Note: the PDK is modified. The flow below ran on ASAP7 with modified .lib files, in which the cells' delays, pin capacitances and power were randomly rescaled. The results are therefore not those of the original ASAP7. The other PDK files (.lef, .gds, wire RC) are unchanged.

--- config.mk ---
export PLATFORM = asap7
export DESIGN_NAME = mag_serial_cmp
export DESIGN_NICKNAME = d
export VERILOG_FILES = /design/src/rtl/mag_serial_cmp.sv
export SDC_FILE = /design/constraint.sdc
export NUM_CORES = 1
export LEC_CHECK = 0
export ABC_AREA = 1
export BUFFER_PORTS_ARGS = -buffer_cell BUFx2_ASAP7_75t_R
export CELL_PAD_IN_SITES_DETAIL_PLACEMENT = 0
export CELL_PAD_IN_SITES_GLOBAL_PLACEMENT = 1
export CORE_MARGIN = 0.5
export CORE_UTILIZATION = 42
export CORNER = WC
export DETAILED_ROUTE_END_ITERATION = 12
export GPL_ROUTABILITY_DRIVEN = 0
export HOLD_SLACK_MARGIN = 15.0
export PLACE_DENSITY = 0.78
export SLEW_MARGIN = 20
export SYNTH_ARGS = -nofsm -noshare
export SYNTH_HDL_FRONTEND = slang
export SYNTH_SLANG_ARGS = --single-unit
export WC_NLDM_LIB_FILES = /design/modified/asap7sc7p5t_AO_RVT_SS_nldm_211120.lib /design/modified/asap7sc7p5t_INVBUF_RVT_SS_nldm_220122.lib /design/modified/asap7sc7p5t_OA_RVT_SS_nldm_211120.lib /design/modified/asap7sc7p5t_SIMPLE_RVT_SS_nldm_211120.lib /design/modified/asap7sc7p5t_SEQ_RVT_SS_nldm_220123.lib
--- constraint.sdc ---
# times in ps, capacitances in fF
create_clock -name clk -period 530 [get_ports clk]
set_input_delay 0 -clock clk [delete_from_list [all_inputs] [get_ports clk]]
set_output_delay 0 -clock clk [all_outputs]
set_load 2 [all_outputs]
--- src/rtl/mag_serial_cmp.sv ---
// Serial combiner for 2-bit magnitude compare flags, MSB chunk first.
// The first non-equal chunk decides; the result is registered and announced by a done pulse.
//
// state | meaning
// IDLE  | waiting for start; previous result held on outputs
// RUN   | accepting chunks until NCHUNK transfers have occurred
// DONE  | one cycle: publish decision (or error) and pulse done
module mag_serial_cmp #(
    parameter int NCHUNK = 4,
    localparam int CW = (NCHUNK > 1) ? $clog2(NCHUNK) : 1
) (
    input  logic clk,
    input  logic rst_n,
    input  logic start,
    input  logic in_valid,
    input  logic agb_i,
    input  logic aeb_i,
    input  logic alb_i,
    output logic in_ready,
    output logic busy,
    output logic done,
    output logic AGB,
    output logic AEB,
    output logic ALB,
    output logic err
);

    typedef enum logic [1:0] {
        IDLE = 2'd0,
        RUN  = 2'd1,
        DONE = 2'd2
    } state_t;

    localparam logic [2:0]    EQ   = 3'b010;
    localparam logic [CW-1:0] LAST = CW'(NCHUNK - 1);

    state_t        state;
    logic [CW-1:0] cnt;
    logic [2:0]    decision;
    logic          err_int;
    logic [2:0]    flags;
    logic          one_hot;

    assign flags    = {agb_i, aeb_i, alb_i};
    assign one_hot  = (flags == 3'b100) || (flags == 3'b010) || (flags == 3'b001);
    assign in_ready = (state == RUN);
    assign busy     = (state != IDLE);

    always_ff @(posedge clk) begin
        if (!rst_n) begin
            state    <= IDLE;
            cnt      <= '0;
            decision <= EQ;
            err_int  <= 1'b0;
            done     <= 1'b0;
            err      <= 1'b0;
            AGB      <= 1'b0;
            AEB      <= 1'b0;
            ALB      <= 1'b0;
        end else begin
            done <= 1'b0;
            case (state)
                IDLE: begin
                    if (start) begin
                        state    <= RUN;
                        cnt      <= '0;
                        decision <= EQ;
                        err_int  <= 1'b0;
                    end
                end
                RUN: begin
                    if (in_valid) begin
                        // Malformed flags poison the run but never overwrite the decision.
                        if (!one_hot)
                            err_int <= 1'b1;
                        else if (decision == EQ)
                            decision <= flags;
                        cnt <= cnt + 1'b1;
                        if (cnt == LAST)
                            state <= DONE;
                    end
                end
                DONE: begin
                    done <= 1'b1;
                    err  <= err_int;
                    if (err_int)
                        {AGB, AEB, ALB} <= 3'b000;
                    else
                        {AGB, AEB, ALB} <= decision;
                    state <= IDLE;
                end
                default: state <= IDLE;
            endcase
        end
    end

endmodule

--- asap7_excerpts/config.mk ---
# Excerpt of asap7/config.mk
# The design's config.mk overrides what is set with ?=.
export DONT_USE_CELLS          = *x1p*_ASAP7* *xp*_ASAP7*
export DONT_USE_CELLS          += SDF* ICG*
export PLACE_DENSITY ?= 0.60
export MIN_ROUTING_LAYER       ?= M2
export MIN_CLK_ROUTING_LAYER   ?= M4
export MAX_ROUTING_LAYER       ?= M7
--- asap7_excerpts/tech.lef ---
# Excerpt of asap7/lef/asap7_tech_1x_201209.lef
LAYER M2
  TYPE ROUTING ;
  DIRECTION HORIZONTAL ;
  WIDTH 0.018 ;
  PITCH 0.045 0.036 ;
END M2
LAYER M3
  TYPE ROUTING ;
  DIRECTION VERTICAL ;
  PITCH 0.036 ;
  WIDTH 0.018 ;
END M3
LAYER M4
  TYPE ROUTING ;
  DIRECTION HORIZONTAL ;
  PITCH 0.048 ;
  WIDTH 0.024 ;
END M4
LAYER M5
  TYPE ROUTING ;
  DIRECTION VERTICAL ;
  PITCH 0.048 ;
  WIDTH 0.024 ;
END M5
LAYER M6
  TYPE ROUTING ;
  DIRECTION HORIZONTAL ;
  PITCH 0.064 ;
  WIDTH 0.032 ;
END M6
LAYER M7
  TYPE ROUTING ;
  DIRECTION VERTICAL ;
  PITCH 0.064 ;
  WIDTH 0.032 ;
  TYPE ROUTING ;
  DIRECTION VERTICAL ;
END M7
# Excerpt of asap7/lef/asap7sc7p5t_28_R_1x_220121a.lef
SITE asap7sc7p5t
  CLASS CORE ;
  SIZE 0.054 BY 0.270 ;
END asap7sc7p5t
--- asap7_excerpts/setRC.tcl ---
# Excerpt of asap7/setRC.tcl
# Resistance in kohm and capacitance in fF, per um of wire. Final timing uses extracted values instead.
set_layer_rc -layer M2 -resistance 4.62311E-02 -capacitance 1.84542E-01
set_layer_rc -layer M3 -resistance 3.63251E-02 -capacitance 1.53955E-01
set_layer_rc -layer M4 -resistance 2.03083E-02 -capacitance 1.89434E-01
set_layer_rc -layer M5 -resistance 1.93005E-02 -capacitance 1.71593E-01
set_layer_rc -layer M6 -resistance 1.18619E-02 -capacitance 1.76146E-01
set_layer_rc -layer M7 -resistance 1.25311E-02 -capacitance 1.47030E-01
set_wire_rc -signal -resistance 3.23151E-02 -capacitance 1.73323E-01
set_wire_rc -clock -resistance 5.13971E-02 -capacitance 1.44549E-01
--- asap7_excerpts/modified/cells.lib ---
/* modified .lib (not the original values) */
/* Excerpt of the modified library that the flow read. It holds, for a selection of cell families,
   the type with the most instances after synthesis (run 1). It also covers part of the worst setup
   path after layout (run 1). Delay tables are given for some arcs of that path, cut to the rows and
   columns near its slews and loads. Further tables are examples, with their first few index points
   only. Units and nominal conditions, the same in each file, are given once. Everything else is
   left out. */
/* /design/modified/asap7sc7p5t_AO_RVT_SS_nldm_211120.lib (modified) */
library (asap7sc7p5t_AO_RVT_SS_nldm_211120) {
  delay_model : table_lookup;
  capacitive_load_unit (1,ff);
  leakage_power_unit : "1pW";
  time_unit : "1ps";
  voltage_unit : "1V";
  nom_voltage : 0.63;
  lu_table_template (delay_template_7x7_x1) {
    variable_1 : input_net_transition;
    variable_2 : total_output_net_capacitance;
  }
  cell (AO21x1_ASAP7_75t_R) {
    area : 0.08748;
    leakage_power () {
      value : 4132.53;
    }
    pin (Y) {
      direction : output;
      function : "(A1 * A2) + (B)";
      timing () {
        related_pin : "A1";
        timing_sense : positive_unate;
        timing_type : combinational;
        cell_rise (delay_template_7x7_x1) {
          index_1 ("5, 10");
          index_2 ("0.72, 1.44");
          values ( \
            "34.8332, 42.2454", \
            "36.6157, 44.0324" \
          );
        }
      }
    }
    pin (A1) {
      direction : input;
      capacitance : 0.648278;
      rise_capacitance : 0.648278;
      fall_capacitance : 0.638896;
    }
    pin (A2) {
      direction : input;
      capacitance : 0.665598;
      rise_capacitance : 0.665298;
      fall_capacitance : 0.665598;
    }
    pin (B) {
      direction : input;
      capacitance : 0.666718;
      rise_capacitance : 0.66193;
      fall_capacitance : 0.666718;
    }
  }
}
/* /design/modified/asap7sc7p5t_INVBUF_RVT_SS_nldm_220122.lib (modified) */
library (asap7sc7p5t_INVBUF_RVT_SS_nldm_211120) {
  lu_table_template (delay_template_7x7_x1) {
    variable_1 : input_net_transition;
    variable_2 : total_output_net_capacitance;
  }
  cell (BUFx2_ASAP7_75t_R) {
    area : 0.0729;
    leakage_power () {
      value : 4111.26;
    }
    pin (Y) {
      direction : output;
      function : "A";
      timing () {
        related_pin : "A";
        timing_sense : positive_unate;
        timing_type : combinational;
        cell_rise (delay_template_7x7_x1) {
          index_1 ("5, 10");
          index_2 ("1.44, 2.88");
          values ( \
            "21.9664, 26.7343", \
            "23.6738, 28.463" \
          );
        }
      }
    }
    pin (A) {
      direction : input;
      capacitance : 0.63819;
      rise_capacitance : 0.63819;
      fall_capacitance : 0.638033;
    }
  }
  cell (INVx1_ASAP7_75t_R) {
    area : 0.04374;
    leakage_power () {
      value : 1527.46;
    }
    pin (Y) {
      direction : output;
      function : "!A";
    }
    pin (A) {
      direction : input;
      capacitance : 0.659793;
      rise_capacitance : 0.659793;
      fall_capacitance : 0.659048;
    }
  }
  cell (INVx3_ASAP7_75t_R) {
    area : 0.0729;
    pin (Y) {
      direction : output;
      function : "!A";
      timing () {
        related_pin : "A";
        timing_sense : negative_unate;
        timing_type : combinational;
        cell_rise (delay_template_7x7_x1) {
          index_1 ("20, 40, 80");
          index_2 ("1.44, 2.88");
          values ( \
            "18.9789, 24.7482", \
            "25.0112, 33.0294", \
            "32.6137, 43.7472" \
          );
        }
      }
    }
    pin (A) {
      direction : input;
      capacitance : 1.87207;
      rise_capacitance : 1.87207;
      fall_capacitance : 1.86937;
    }
  }
}
/* /design/modified/asap7sc7p5t_OA_RVT_SS_nldm_211120.lib (modified) */
library (asap7sc7p5t_OA_RVT_SS_nldm_211120) {
  lu_table_template (delay_template_7x7_x1) {
    variable_1 : input_net_transition;
    variable_2 : total_output_net_capacitance;
  }
  power_lut_template (power_template_7x7_x1) {
    variable_1 : input_transition_time;
    variable_2 : total_output_net_capacitance;
  }
  cell (OAI21x1_ASAP7_75t_R) {
    area : 0.11664;
    leakage_power () {
      value : 3971.16;
    }
    pin (Y) {
      direction : output;
      function : "(!A1 * !A2) + (!B)";
      timing () {
        related_pin : "A2";
        timing_sense : negative_unate;
        timing_type : combinational;
        cell_rise (delay_template_7x7_x1) {
          index_1 ("20, 40, 80");
          index_2 ("2.88, 5.76");
          values ( \
            "41.5535, 64.8799", \
            "48.0979, 71.3025", \
            "59.0989, 84.2454" \
          );
        }
      }
      internal_power () {
        related_pin : "B";
        when : "(!A1 * A2)";
        rise_power (power_template_7x7_x1) {
          index_1 ("5, 10");
          index_2 ("0.72, 1.44, 2.88");
          values ( \
            "0.278535, 0.28202, 0.285078", \
            "0.273584, 0.277062, 0.281992" \
          );
        }
      }
    }
    pin (A1) {
      direction : input;
      capacitance : 1.02824;
      rise_capacitance : 1.02824;
      fall_capacitance : 1.01848;
    }
    pin (A2) {
      direction : input;
      capacitance : 0.874367;
      rise_capacitance : 0.874367;
      fall_capacitance : 0.872499;
    }
    pin (B) {
      direction : input;
      capacitance : 1.16756;
      rise_capacitance : 1.16664;
      fall_capacitance : 1.16756;
    }
  }
}
/* /design/modified/asap7sc7p5t_SIMPLE_RVT_SS_nldm_211120.lib (modified) */
library (asap7sc7p5t_SIMPLE_RVT_SS_nldm_211120) {
  lu_table_template (delay_template_7x7_x1) {
    variable_1 : input_net_transition;
    variable_2 : total_output_net_capacitance;
  }
  power_lut_template (power_template_7x7_x1) {
    variable_1 : input_transition_time;
    variable_2 : total_output_net_capacitance;
  }
  cell (AND2x4_ASAP7_75t_R) {
    area : 0.1458;
    pin (Y) {
      direction : output;
      function : "(A * B)";
      timing () {
        related_pin : "B";
        timing_sense : positive_unate;
        timing_type : combinational;
        cell_rise (delay_template_7x7_x1) {
          index_1 ("80, 160, 320");
          index_2 ("2.88, 5.76");
          values ( \
            "48.5346, 54.522", \
            "61.1494, 67.389", \
            "77.5452, 84.5127" \
          );
        }
      }
    }
    pin (A) {
      direction : input;
      capacitance : 0.819419;
      rise_capacitance : 0.819419;
      fall_capacitance : 0.802609;
    }
    pin (B) {
      direction : input;
      capacitance : 0.786791;
      rise_capacitance : 0.786327;
      fall_capacitance : 0.786791;
    }
  }
  cell (AND3x1_ASAP7_75t_R) {
    area : 0.08748;
    leakage_power () {
      value : 3513.17;
    }
    pin (Y) {
      direction : output;
      function : "(A * B * C)";
    }
    pin (A) {
      direction : input;
      capacitance : 0.471854;
      rise_capacitance : 0.47046;
      fall_capacitance : 0.471854;
    }
    pin (B) {
      direction : input;
      capacitance : 0.439574;
      rise_capacitance : 0.439574;
      fall_capacitance : 0.431706;
    }
    pin (C) {
      direction : input;
      capacitance : 0.438895;
      rise_capacitance : 0.438895;
      fall_capacitance : 0.429506;
    }
  }
  cell (NAND2x1_ASAP7_75t_R) {
    area : 0.08748;
    leakage_power () {
      value : 1203.48;
    }
    pin (Y) {
      direction : output;
      function : "(!A) + (!B)";
    }
    pin (A) {
      direction : input;
      capacitance : 1.10063;
      rise_capacitance : 1.10063;
      fall_capacitance : 1.06198;
    }
    pin (B) {
      direction : input;
      capacitance : 1.10009;
      rise_capacitance : 1.09998;
      fall_capacitance : 1.10009;
    }
  }
  cell (NAND2x2_ASAP7_75t_R) {
    area : 0.1458;
    pin (Y) {
      direction : output;
      function : "(!A) + (!B)";
      timing () {
        related_pin : "A";
        timing_sense : negative_unate;
        timing_type : combinational;
        cell_rise (delay_template_7x7_x1) {
          index_1 ("80, 160, 320");
          index_2 ("1.44, 2.88");
          values ( \
            "50.9797, 61.6936", \
            "69.3472, 83.9411", \
            "95.0099, 114.367" \
          );
        }
      }
    }
    pin (A) {
      direction : input;
      capacitance : 2.13155;
      rise_capacitance : 2.13155;
      fall_capacitance : 2.05909;
    }
    pin (B) {
      direction : input;
      capacitance : 2.27403;
      rise_capacitance : 2.27403;
      fall_capacitance : 2.27128;
    }
  }
  cell (NOR2x1_ASAP7_75t_R) {
    area : 0.08748;
    leakage_power () {
      value : 2610.38;
    }
    pin (Y) {
      direction : output;
      function : "(!A * !B)";
      internal_power () {
        related_pin : "B";
        rise_power (power_template_7x7_x1) {
          index_1 ("5, 10, 20");
          index_2 ("0.72, 1.44, 2.88");
          values ( \
            "0.175482, 0.178036, 0.179438", \
            "0.170777, 0.17384, 0.176403", \
            "0.166981, 0.169473, 0.173299" \
          );
        }
      }
    }
    pin (A) {
      direction : input;
      capacitance : 0.864989;
      rise_capacitance : 0.840045;
      fall_capacitance : 0.864989;
    }
    pin (B) {
      direction : input;
      capacitance : 0.879202;
      rise_capacitance : 0.879202;
      fall_capacitance : 0.877617;
    }
  }
  cell (NOR2x2_ASAP7_75t_R) {
    area : 0.1458;
    pin (Y) {
      direction : output;
      function : "(!A * !B)";
      timing () {
        related_pin : "A";
        timing_sense : negative_unate;
        timing_type : combinational;
        cell_fall (delay_template_7x7_x1) {
          index_1 ("10, 20");
          index_2 ("1.44, 2.88");
          values ( \
            "14.4485, 18.3611", \
            "18.3798, 22.2877" \
          );
        }
      }
    }
    pin (A) {
      direction : input;
      capacitance : 1.66532;
      rise_capacitance : 1.61786;
      fall_capacitance : 1.66532;
    }
    pin (B) {
      direction : input;
      capacitance : 1.77304;
      rise_capacitance : 1.77304;
      fall_capacitance : 1.77072;
    }
  }
  cell (OR3x1_ASAP7_75t_R) {
    area : 0.08748;
    leakage_power () {
      value : 3064.44;
    }
    pin (Y) {
      direction : output;
      function : "(A) + (B) + (C)";
      timing () {
        related_pin : "A";
        timing_sense : positive_unate;
        timing_type : combinational;
        cell_rise (delay_template_7x7_x1) {
          index_1 ("5, 10, 20");
          index_2 ("0.72, 1.44, 2.88");
          values ( \
            "21.5609, 27.023, 37.4896", \
            "23.5155, 29.0045, 39.5204", \
            "27.4136, 32.8735, 43.2699" \
          );
        }
      }
    }
    pin (A) {
      direction : input;
      capacitance : 0.697457;
      rise_capacitance : 0.697457;
      fall_capacitance : 0.696518;
    }
    pin (B) {
      direction : input;
      capacitance : 0.648847;
      rise_capacitance : 0.640472;
      fall_capacitance : 0.648847;
    }
    pin (C) {
      direction : input;
      capacitance : 0.649508;
      rise_capacitance : 0.638162;
      fall_capacitance : 0.649508;
    }
  }
}
/* /design/modified/asap7sc7p5t_SEQ_RVT_SS_nldm_220123.lib (modified) */
library (asap7sc7p5t_SEQ_RVT_SS_nldm_220123) {
  lu_table_template (delay_template_7x7) {
    variable_1 : input_net_transition;
    variable_2 : total_output_net_capacitance;
  }
  power_lut_template (passive_power_template_7x1) {
    variable_1 : input_transition_time;
  }
  cell (DFFHQNx1_ASAP7_75t_R) {
    area : 0.2916;
    leakage_power () {
      value : 4029.75;
    }
    pin (QN) {
      direction : output;
      function : "IQN";
      timing () {
        related_pin : "CLK";
        timing_sense : non_unate;
        timing_type : rising_edge;
        cell_fall (delay_template_7x7) {
          index_1 ("10, 20, 40, 80");
          index_2 ("2.88, 5.76");
          values ( \
            "119.796, 144.555", \
            "124.489, 149.257", \
            "133.368, 158.141", \
            "147.181, 171.951" \
          );
        }
      }
    }
    pin (CLK) {
      direction : input;
      capacitance : 0.562764;
      rise_capacitance : 0.562674;
      fall_capacitance : 0.562764;
      internal_power () {
        when : "(!D * !QN)";
        fall_power (passive_power_template_7x1) {
          index_1 ("5, 10");
          values ( \
            "0.528023, 0.525563" \
          );
        }
      }
    }
    pin (D) {
      direction : input;
      capacitance : 0.661155;
      rise_capacitance : 0.661155;
      fall_capacitance : 0.653508;
    }
    ff (IQN,IQNN) {
      clocked_on : "CLK";
      next_state : "!D";
    }
  }
}
(results with the modified .lib)
# --- Yosys cells after proc, flatten, opt, wreduce, memory -nomap -nowiden ---
# Cells that the tools add are included.
op_classes:
  n_addsub: 1
  n_eq_ne: 13
  n_mux: 20
  reduce_logical: 9
ops:
  columns: ["operator", "count"]
  rows:
  - ["two-way mux 3 bit", 4]
  - ["two-way mux 2 bit", 5]
  - ["one-hot mux 2 bit (2 select lines)", 2]
  - ["two-way mux 1 bit", 7]
  - ["equality test 3 x 2 -> 1 bit, second input constant", 2]
  - ["!= test 2 x 1 -> 1 bit, second input constant", 3]
  - ["!= test 2 bit, second input constant", 3]
  - ["one-hot mux 3 bit (2 select lines)", 1]
  - ["AND reduction 3 bit", 2]
  - ["AND reduction 5 bit", 1]
  - ["equality test 2 bit, second input constant", 2]
  - ["AND reduction 4 bit", 1]
  - ["nonzero test 2 bit", 2]
  - ["equality test 3 x 1 -> 1 bit, second input constant", 1]
  - ["equality test 3 bit, second input constant", 1]
  - ["adder 2 x 1 -> 2 bit, second input constant", 1]
  - ["equality test 2 x 1 -> 1 bit, second input constant", 1]
  - ["zero test 2 bit", 1]
  - ["logical OR 1 bit", 2]
  - ["one-hot mux 1 bit (2 select lines)", 1]
word_totals:
  register_bits: 13
  input_bits: 7
  out_inout_bits: 7

# --- Depth between registers and ports, before layout ---
# Gate-level depths: netlist (run 1).
logic_depth:
  ltp_word: 6
  ltp_mapped: 9
  ltp_nobuf: 8

# --- Worst setup path after synthesis (run 1) ---
# Ideal clock, no wire load.
synth_timing:
  path_kind: "register -> register"
  start: "register state[1]"
  end: "register decision[1]"
  arrival_time_ps: 451.3
  required_ps: 491.5
  slack_ps: 40.2
  path_stages_with_launch: 9
  synth_period_minus_slack_ps: 489.8
  cell_sequence: "DFFHQNx1 -> INVx3 -> NOR3x1 -> NOR3x2 -> INVx2 -> OAI21x1 -> OAI21x1 -> NOR2x2 -> INVx3"
synth_between:
  elab_chain_len: 3
  elab_cells_between_ends: 9
  cone_classes: "eq/ne (5); mux (1); reduce/logical (3)"
synth_rtl:
  columns: ["item", "line_no", "source"]
  rows:
  - ["start: declaration", "37", "state_t state;"]
  - ["start signal: assignment", "51", "state <= IDLE;"]
  - ["start signal: assignment", "65", "state <= RUN;"]
  - ["start signal: assignment", "80", "state <= DONE;"]
  - ["equality test 2 x 1 -> 1 bit or zero test 2 bit (tied branches)", "62", "case (state)"]
  - ["!= test 2 x 1 -> 1 bit (no source line), or another cell as far along", null, null]
  - ["AND reduction 5 bit (no source line)", null, null]
  - ["end signal: assignment", "77", "decision <= flags;"]
  - ["end: declaration", "39", "logic [2:0] decision;"]
# Several ways; a longest one is shown, not always the timed one.
# A chain may end at the register's enable or synchronous reset.

# --- Worst setup path after layout (run 1) ---
# Ends and elaborated chain as after synthesis.

# --- The excerpt's cells in the synthesized netlist (run 1) ---
synth_cells_by_type:
  columns: ["lib_cell", "count", "total_area_um2"]
  rows:
  - ["INVx1", 14, 0.612]
  - ["DFFHQNx1", 13, 3.791]
  - ["NOR2x1", 12, 1.050]
  - ["AND3x1", 7, 0.612]
  - ["OAI21x1", 6, 0.700]
  - ["BUFx2", 4, 0.292]
  - ["NAND2x1", 3, 0.262]
  - ["NOR2x2", 2, 0.292]
  - ["AO21x1", 2, 0.175]
  - ["INVx3", 2, 0.146]
  - ["AND2x4", 1, 0.146]
  - ["NAND2x2", 1, 0.146]
  - ["OR3x1", 1, 0.087]
  - ["types not in the excerpt (10)", 19, 2.260]
  - ["all cells", 87, 10.570]

# --- Worst setup path after layout (run 1), arc by arc ---
# With extracted wires. A load is pins plus wire; the timer also models wire resistance, so a delay can differ from the table's value at that load.
layout_launch:
  path_kind: "register -> register"
  launch_clock_arrival_ps: 58.2
layout_arcs:
  columns: ["lib_cell", "pins", "edge_in_out", "wire_delay_in_ps", "input_transition_ps", "load_cap_fF", "arc_delay_ps"]
  rows:
  - ["DFFHQNx1", "CLK->QN", "rise->fall", 0.0, 38.9, 5.75, 157.4]
  - ["NAND2x2", "A->Y", "fall->rise", 0.2, 108.0, 2.54, 66.6]
  - ["NOR2x2", "B->Y", "rise->fall", 0.2, 71.9, 3.35, 37.2]
  - ["NOR3x2", "A->Y", "fall->rise", 0.2, 37.6, 4.52, 34.6]
  - ["INVx2", "A->Y", "rise->fall", 0.3, 52.7, 1.00, 25.5]
  - ["OAI21x1", "A2->Y", "fall->rise", 0.1, 25.4, 3.71, 49.9]
  - ["AND2x4", "B->Y", "rise->rise", 0.2, 84.5, 1.73, 46.8]
  - ["NOR2x2", "A->Y", "rise->fall", 0.2, 17.0, 1.91, 18.4]
  - ["INVx3", "A->Y", "fall->rise", 0.1, 27.0, 0.74, 17.9]
layout_path_end:
  arrival_time_ps: 514.2
  required_ps: 563.0
  slack_ps: 48.8

(results with the modified .lib)
==> out/qor.yml, run 1 <==
setup_path:
  critPathMaxFanout: 4
  r2r-start: "state[1]"
  endpoint: "decision[1]"
  ff2ff_setup_slack_ps: 49
  cp.arrival_ps: 514
  startpoint_type: "flip-flop"
  startpoint: "state[1]"
  worstSetupEndpointType: "flip-flop"
  reg2reg_to: "decision[1]"
  reg2reg_depth: 8
  crit_required_ps: 563
  crit_type: "flip-flop to flip-flop"
timing:
  setup_viol: 0
  finalSetupTns_ps: 0
  timing.fmax_mhz: 2080
  fin_skew_ps: 5.43
  final.period_utilization_pct: 90.8
  drv_slew: 0
  fin_crit_ps: 481
  relSlewSlack_pct: 57.5
  rsz0062_at_grt: "false"
  hold_violations: 0
  worst_slew_pin_slew_ps: 136
clock_tree:
  cts_resized: 0
  tritoncts: "done"
  clock-root-buffer: "BUFx2"
  clk_pin_slew_worst_paths_ps: 39
  clockBufferDepth: 2
  cts-buffers-inserted: 3
  htreeDepth: 1
  insertion_delay_ps: 58
  cts_num_sinks: 13
power:
  sw_frac_of_total_pct: 30.0
  intPower_mw: 0.0402
  power.share.combinational_pct: 23.7
  p_per_area_mw_per_mm2: 4390
  p_total_mw: 0.0578
  power.leakage_nw: 292
  power_frac_seq_pct: 51.3
  switchingPower_mw: 0.0173
  ir_worst_vdd_mv: 1.65
  p_clk_share_pct: 25.0
layout:
  finalNetCount: 117
  fillers: 145
  area_growth_pct: 24.4
  final-seq-area_um2: 3.79
  regMostFlops: "decision"
  drive_gt1_share_pct: 42.2
  antenna_cells: 0
  reg_top3: "decision: 3 flops, cnt: 2 flops, state: 2 flops"
  fin_util_pct: 54.5
  multi_input_area_um2: 5.41
  largest_register_ffs: 3
  finalInstanceArea_um2: 13.2
global_route:
  grt_max_degree: 8
  grt.total_usage_pct: 6.36
  grt_pass1_vias: 745
  grt_pass1_wl_um: 283
  gr-total-overflow: 0
drt:
  wl_m2_um: 65
  drc: 0
  ant_nets: 0
  m4_length_um: 9
  drtPass1Iterations: 2
  highest_layer: "M5"
  first_iter_violations: 4
  via_count: 715
  routed_wl_um: 155
  wire_per_inst_um: 1.07
  vias_per_cell: 4.93
  wl_m3_um: 76
floorplan:
  start_util_pct: 43.8
  io_pins: 14
  die_area_um2: 36.2
  die_w_um: 6.02
  core_um2: 24.1
  die-height_um: 6.02
  row_count: 18
synth:
  async_flop_share_pct: 0
  seq_area_frac_synth_pct: 35.9
  yosysWarnings: 1
  synth_nets: 94
  synth_top_cell_area_share_pct: 35.9
  synth_common_cells: "14 x INVx1, 13 x DFFHQNx1, 12 x NOR2x1"
  synth_top_area_cell: "DFFHQNx1"
  postSynthCellCount: 87
  synth.most_common_cell: "INVx1"
  ys.flop_type: "DFFHQNx1"
  yosys-top-cells-area: "DFFHQNx1 36%, NOR2x1 9.9%, OAI21x1 6.6%"
  netlist_area_um2: 10.6
  ys_ff_latch: 13
  ys_types: 23
  syn_avg_cell_area_um2: 0.121
place:
  post_dp_cell_area_um2: 12.3
  dpl.hpwl_um: 127
  portBuffers: 13
min_path:
  hold-path-cell-count: 5
  hold_class: "primary input to flip-flop"
job:
  maxCapViolCount: 0
status:
  status: "complete, no violations"
==> logic make-up (layout without fill, tap and decap cells) <==
kind of cell	Yosys count	count (layout)	synth area share, %
AO/OA/AOI/OAI	16	16	17.5
flip-flops	13	13	35.9
buffers and inverters	24	46	13.0
AND/OR/NAND/NOR	34	34	33.7
==> layout make-up <==
cell class / count / area share [%]
multi-input cells: 50 / 41.1
inverters: 19 / 7.10
clock buffers: 4 / 2.22
well taps: 36 / 7.98
flip-flops and latches: 13 / 28.8
repair buffers: 23 / 12.7
==> stage by stage <==
step | std cells | setup WS [ps] | hold WS [ps]
detailed placement | 133 | 52.6 | 46.0
global placement | 133 | 61.2 | 47.3
global route | 145 | 31.4 | 26.4
CTS | 145 | 47.6 | 22.5
finish | 145 | 48.8 | 23.5
floorplan | 87 | 40.2 | 1.42
==> how the worst min path moves through the flow <==
stage | start | endpoint | slack, ps
CTS | start | state[1] | 23
global route | start | state[1] | 26
finish | start | state[1] | 24
global placement | rst_n | state[1] | 47
floorplan | rst_n | state[1] | 1
detailed placement | rst_n | state[1] | 46
==> timing repair <==
action,CTS,global route
endpoints found under the hold margin,7,0
hold buffers,8,0
setup buffers,0,0
==> power by group through the flow <==
stage	combinational (mW)	clock (mW)	sequential [mW]
floorplan	0.0112	0	0.0304
global placement	0.0129	0	0.0307
detailed placement	0.0130	0	0.0307
CTS	0.0138	0.0148	0.0296
global route	0.0145	0.0155	0.0297
finish	0.0137	0.0144	0.0296
==> worst max-delay path: stages, from the launching register on <==
cell and delay (ps):
DFFHQNx1 157, NAND2x2 67, NOR2x2 37, NOR3x2 35, INVx2 25, OAI21x1 50, AND2x4 47, NOR2x2 18
INVx3 18
==> cells in the final DEF, fill, tap and decap left out <==
master    count
OA211x2       4
AO21x1        2
AND3x1        7
AOI22x1       1
NAND2x1       3
AND2x2        4
OR3x1         1
NAND2x2       1
NOR3x2        1
DFFHQNx1     13
INVx2         3
OAI21x1       6
BUFx2        27
OA21x2        1
NOR3x1        2
AOI21x1       1
NOR2x2        2
NOR2x1       12
OAI22x1       1
AND2x4        1
INVx3         2
INVx1        14
==> metal layers <==
metal  up-vias  GRT usage [%]
M1         312              -
M2         367           13.0
M3          27           13.2
M4           9           1.94
M5           0           2.87
M6           0              0
M7           -              0
(Power assumes the default switching activity.)
==> run 2: changes to the inputs <==
--- a/config.mk
+++ b/config.mk
@@ -8,9 +8,9 @@
 export ABC_AREA = 1
 export BUFFER_PORTS_ARGS = -buffer_cell BUFx2_ASAP7_75t_R
 export CELL_PAD_IN_SITES_DETAIL_PLACEMENT = 0
-export CELL_PAD_IN_SITES_GLOBAL_PLACEMENT = 1
+export CELL_PAD_IN_SITES_GLOBAL_PLACEMENT = 2
 export CORE_MARGIN = 0.5
-export CORE_UTILIZATION = 42
+export CORE_UTILIZATION = 34
 export CORNER = WC
 export DETAILED_ROUTE_END_ITERATION = 12
 export GPL_ROUTABILITY_DRIVEN = 0
(results with the modified .lib)
==> run 2 against run 1 <==
Flip-flop and latch count is the same. Setup slack gained 4.0 ps. Count of clock-buffer cells in the layout is the same. Hold slack lost 0.82 ps. Register-to-register slack gained 4 ps. Critical path type unchanged. Sequential power shrank 1%. Utilization shrank 9.9 points. Clock power is essentially flat. First-iteration DRC count shrank 25%. Largest cell class unchanged. Routed wire length shrank 1.3%. Final cell count grew 2.8%. Combinational power is essentially flat. Largest power group unchanged.
==> out/qor.yml, run 2 (synthesis gave the netlist of run 1 again) <==
timing:
  final.period_utilization_pct: 90.0  # -0.75 points
  timing.fmax_mhz: 2100  # +0.83%
  worst_slew_pin_slew_ps: 130  # -5.83 ps
  relSlewSlack_pct: 59.3  # +1.8 points
  fin_crit_ps: 477  # -3.95 ps
  rsz0062_at_grt: "false"
  whs_ps: 22.7  # -0.820 ps
  hold_violations: 0  # unchanged
  drv_slew: 0  # unchanged
  setup_viol: 0  # unchanged
  fin_skew_ps: 4.43  # -0.994 ps
  finalSetupTns_ps: 0  # unchanged
power:
  p_total_mw: 0.0579  # +0.25%
  p_per_area_mw_per_mm2: 4370  # -0.63%
  ir_worst_vdd_mv: 2.14  # +29%
  power.leakage_nw: 292  # unchanged
setup_path:
  r2r-start: "state[1]"
  crit_type: "flip-flop to flip-flop"
  startpoint_type: "flip-flop"
  worstSetupEndpointType: "flip-flop"
  cp.arrival_ps: 512  # -2 ps
  critPathMaxFanout: 4  # unchanged
  ff2ff_setup_slack_ps: 53  # +4 ps
  reg2reg_to: "decision[1]"
  reg2reg_depth: 8  # unchanged
  crit_required_ps: 564  # +2 ps
place:
  portBuffers: 13  # unchanged
  dpl.hpwl_um: 122  # -3.2%
  post_dp_cell_area_um2: 12.4  # +0.95%
drt:
  vias_per_cell: 4.64  # -5.8%
  wl_m2_um: 63  # -3.1%
  via_count: 692  # -3.2%
  m4_length_um: 11  # +22%
  drc: 0  # unchanged
  routed_wl_um: 153  # -1.3%
  wl_m3_um: 75  # -1.3%
  first_iter_violations: 3  # -1
  ant_nets: 0  # unchanged
  drtPass1Iterations: 3  # +1
  wire_per_inst_um: 1.03  # -3.9%
layout:
  layout_common_cells: "27 x BUFx2, 14 x INVx1, 13 x DFFHQNx1"
  antenna_cells: 0  # unchanged
  reg_top3: "decision: 3 flops, cnt: 2 flops, state: 2 flops"
  finalInstanceArea_um2: 13.3  # +0.89%
  final-seq-area_um2: 3.79  # unchanged
  final_common_cell: "BUFx2"
  area_growth_pct: 25.5
  fin_util_pct: 44.6  # -9.9 points
  drive_gt1_share_pct: 42.2  # unchanged
  multi_input_area_um2: 5.41  # unchanged
  regMostFlops: "decision"
  largest_register_ffs: 3  # unchanged
  finalNetCount: 117  # unchanged
  fillers: 175  # +21%
status:
  status: "complete, no violations"
clock_tree:
  clk_pin_slew_worst_paths_ps: 39  # about the same
  cts_resized: 0  # unchanged
  clockBufferDepth: 2  # unchanged
  tritoncts: "done"
  clock-root-buffer: "BUFx2"
  htreeDepth: 1  # unchanged
  cts-buffers-inserted: 3  # unchanged
  insertion_delay_ps: 58  # about the same
  postCtsSetupBuffers: 0  # unchanged
  cts_num_sinks: 13  # unchanged
global_route:
  grt_pass1_vias: 650  # -13%
  use_m4_pct: 3.48  # +1.5 points
  grtUsagem2_pct: 11.0  # -1.9 points
  gr-total-overflow: 0  # unchanged
  grt.total_usage_pct: 5.20  # -1.2 points
  use_m3_pct: 9.92  # -3.3 points
  busiest_layer: "M2"
  grt_max_degree: 9  # +1
  grt_pass1_wl_um: 273  # -3.5%
floorplan:
  start_util_pct: 35.5  # -8.2 points
  die_w_um: 6.58  # +9.3%
  row_count: 20  # +2
  die_area_um2: 43.2  # +19%
  die-height_um: 6.58  # +9.3%
  core_um2: 29.7  # +23%
  io_pins: 14  # unchanged
min_path:
  holdCritStartpoint: "start"
  hold-path-cell-count: 5  # unchanged
  hold_end: "state[1]"
  hold_class: "primary input to flip-flop"
job:
  maxCapViolCount: 0  # unchanged
[run 2: worst max path at each step]
stage                   from           to  slack, ps  depth (start not counted)
floorplan           state[1]  decision[1]         40                          8
global placement    state[1]  decision[1]         61                          8
detailed placement  state[1]  decision[1]         53                          8
CTS                 state[1]  decision[1]         49                          8
global route        state[1]  decision[1]         30                          8
finish              state[1]  decision[1]         53                          8
[run 2: final cells by class]
type	instances	share of cell area, %
inverter	19	7.03
timing repair buffer	23	12.6
clock buffer	4	2.20
sequential	13	28.6
multi-input combinational	50	40.8
tap	40	8.79
[run 2: critical path, stage by stage, from the launching register on]
cell      delay, ps
DFFHQNx1        157
NAND2x2          67
NOR2x2           37
NOR3x2           34
INVx2            24
OAI21x1          50
AND2x4           47
NOR2x2           18
INVx3            18
[run 2: repair_timing]
action | 4_1_cts | 5_1_grt
endpoints found under the setup margin | 0 | 0
hold buffers | 8 | 0
hold endpoints to repair | 7 | 0
[run 2: power breakdown]
| group | switching (mW) | total, mW | internal, mW |
|---|---|---|---|
| combinational | 0.00801 | 0.0140 | 0.00572 |
| clock | 0.00880 | 0.0147 | 0.00592 |
| sequential | 0.000704 | 0.0292 | 0.0285 |
| total | 0.0175 | 0.0579 | 0.0401 |
[run 2: per-layer routing]
metal / up-vias / share of wire [%]
M1: 312 / -
M2: 350 / 41
M3: 23 / 49
M4: 7 / 7.2
M5: 0 / 2.0
M6: 0 / 0
M7: - / 0
[run 2: through the flow]
stage,cells,worst slack (ps)
floorplan,87,40.2
global placement,137,60.8
detailed placement,137,53.0
CTS,149,49.0
global route,149,30.5
finish,149,52.7
==> run 3: changes to the inputs <==
--- a/config.mk
+++ b/config.mk
@@ -9,6 +9,7 @@
 export BUFFER_PORTS_ARGS = -buffer_cell BUFx2_ASAP7_75t_R
 export CELL_PAD_IN_SITES_DETAIL_PLACEMENT = 0
 export CELL_PAD_IN_SITES_GLOBAL_PLACEMENT = 2
+export CORE_ASPECT_RATIO = 1.4
 export CORE_MARGIN = 0.5
 export CORE_UTILIZATION = 34
 export CORNER = WC
(results with the modified .lib)
==> run 3 against run 2 <==
Routed wire length grew 5.2%. Die area up 0.38%. Final cell count up 5.4%. Via count increased by 2.0%. Critical path type unchanged. Critical endpoint unchanged.
==> out/qor.yml, run 3 (synthesis gave the netlist of run 1 again) <==
status:
  status: "complete, no violations"
setup_path:
  max_stage_delay_ps: 160  # +3 ps
  crit_top_cell: "NOR2x2"
  crit_family: "simple AND/OR/NAND/NOR gates"
  critPathMaxFanout: 4  # unchanged
  worst-path-buf-inv: 2  # unchanged
  crit_type: "flip-flop to flip-flop"
  startpoint_type: "flip-flop"
  cp.arrival_ps: 523  # +11 ps
  crit_path_cell_trace: "NAND2x2 -> NOR2x2 -> NOR3x2 -> INVx2 -> OAI21x1 -> AND2x4 -> NOR2x2 -> INVx3"
  cp_slowest_cell: "DFFHQNx1"
  crit_required_ps: 565  # about the same
  worstSetupEndpointType: "flip-flop"
clock_tree:
  cts_hold_buf: 8  # unchanged
  cts_resized: 0  # unchanged
  cts_num_sinks: 13  # unchanged
  postCtsSetupBuffers: 0  # unchanged
  tritoncts: "done"
  clockBufferDepth: 2  # unchanged
  clk_pin_slew_worst_paths_ps: 44  # +6 ps
  cts-buffers-inserted: 3  # unchanged
  clock-root-buffer: "BUFx2"
  htreeDepth: 1  # unchanged
  insertion_delay_ps: 61  # +2 ps
power:
  power.leakage_nw: 293  # about the same
  switchingPower_mw: 0.0186  # +6.3%
  power_frac_seq_pct: 50.8  # +0.3 points
  intPower_mw: 0.0393  # -2.1%
  sw_frac_of_total_pct: 32.0  # +1.8 points
  ir_worst_vdd_mv: 1.29  # -40%
  p_per_area_mw_per_mm2: 4310  # -1.3%
  power.share.combinational_pct: 23.5  # -0.6 points
  p_clk_share_pct: 25.6  # +0.2 points
drt:
  wire_per_inst_um: 1.03  # -0.13%
  routed_wl_um: 161  # +5.2%
  drc: 0  # unchanged
  m4_length_um: 9  # -18%
  ant_nets: 0  # unchanged
  first_iter_violations: 1  # -2
  wl_m3_um: 80  # +6.7%
  wl_m2_um: 64  # +1.6%
  via_count: 706  # +2.0%
  vias_per_cell: 4.50  # -3.2%
  drtPass1Iterations: 2  # -1
layout:
  antenna_cells: 0  # unchanged
  drive_gt1_share_pct: 42.2  # unchanged
  finalNetCount: 117  # unchanged
  largest_register_ffs: 3  # unchanged
  final_common_cell: "BUFx2"
  multi_input_area_um2: 5.41  # unchanged
  regMostFlops: "decision"
  fillers: 175  # unchanged
  reg_top3: "decision: 3 flops, cnt: 2 flops, state: 2 flops"
  instances_no_fill: 157  # +5.4%
  layout_common_cells: "26 x BUFx2, 14 x INVx1, 13 x DFFHQNx1"
  final-seq-area_um2: 3.79  # unchanged
  fin_util_pct: 44.9  # +0.26 points
  area_growth_pct: 27.7
timing:
  worst_slew_pin_slew_ps: 140  # +10.1 ps
  relSlewSlack_pct: 56.1  # -3.2 points
  whs_ps: 18.5  # -4.15 ps
  timing.fmax_mhz: 2050  # -2.1%
  hold_violations: 0  # unchanged
  final.period_utilization_pct: 91.9  # +1.9 points
  drv_slew: 0  # unchanged
  post-route-worst-setup-slack_ps: 42.7  # -10.0 ps
  rsz0062_at_grt: "false"
  setup_viol: 0  # unchanged
  finalSetupTns_ps: 0  # unchanged
  fin_skew_ps: 5.84  # +1.40 ps
  fin_crit_ps: 487  # +10.0 ps
floorplan:
  io_pins: 14  # unchanged
  core_um2: 30.1  # +1.2%
  die-height_um: 7.60  # +16%
  start_util_pct: 35.1  # -0.41 points
  die_area_um2: 43.4  # +0.38%
  row_count: 24  # +20%
  die_w_um: 5.71  # -13%
global_route:
  grt_max_degree: 9  # unchanged
  grt_pass1_wl_um: 291  # +6.6%
  gr-total-overflow: 0  # unchanged
  grt.total_usage_pct: 5.37  # +0.17 points
  grt_pass1_vias: 703  # +8.2%
job:
  maxCapViolCount: 0  # unchanged
min_path:
  hold_class: "primary input to flip-flop"
place:
  post-place-cells: 145  # +5.8%
  place_ws_ps: 51.7  # -1.28 ps
  dpl.hpwl_um: 126  # +3.2%
  portBuffers: 13  # unchanged
## run 3: worst paths after layout
| kind | startpoint | end | slack [ps] | cells past startpoint |
|---|---|---|---|---|
| max reg2reg | state[1] | decision[1] | 43 | 8 |
| min | start | state[1] | 19 | 5 |
| max | state[1] | decision[1] | 43 | 8 |
| min reg2reg | cnt[1] | cnt[1] | 121 | 1 |
## run 3: area by class of cell
| type | instances | area share (%) |
|---|---|---|
| tap | 48 | 10.4 |
| inverter | 19 | 6.91 |
| multi-input combinational | 50 | 40.1 |
| timing repair buffer | 23 | 12.4 |
| clock inverter | 1 | 0.540 |
| clock buffer | 3 | 1.62 |
| sequential | 13 | 28.1 |
## run 3: worst min-delay path: stages
cell    delay, ps
BUFx2          24
NOR2x2         19
NOR2x1         15
AND2x2         32
AND3x1         24
## run 3: stage by stage
step	cell area, um2	power [mW]
floorplan	10.6	0.0415
global placement	12.6	0.0437
detailed placement	12.6	0.0437
CTS	13.5	0.0585
global route	13.5	0.0599
finish	13.5	0.0582
## run 3: power groups by stage
| stage | clock network (mW) | registers, mW | logic (mW) |
|---|---|---|---|
| after global placement | 0 | 0.0307 | 0.0129 |
| after global routing | 0.0157 | 0.0297 | 0.0145 |
| after floorplan | 0 | 0.0304 | 0.0112 |
| after detailed placement | 0 | 0.0307 | 0.0129 |
| final | 0.0149 | 0.0296 | 0.0137 |
| after CTS | 0.0151 | 0.0296 | 0.0138 |
## run 3: routing by layer
metal / global-route usage (%) / vias to the layer above / share of wire, %
M1: - / 312 / -
M6: 0 / 0 / 0
M7: 0 / - / 0
M2: 10.4 / 358 / 40
M4: 2.01 / 9 / 5.6
M5: 2.64 / 0 / 3.7
M3: 10.9 / 27 / 50
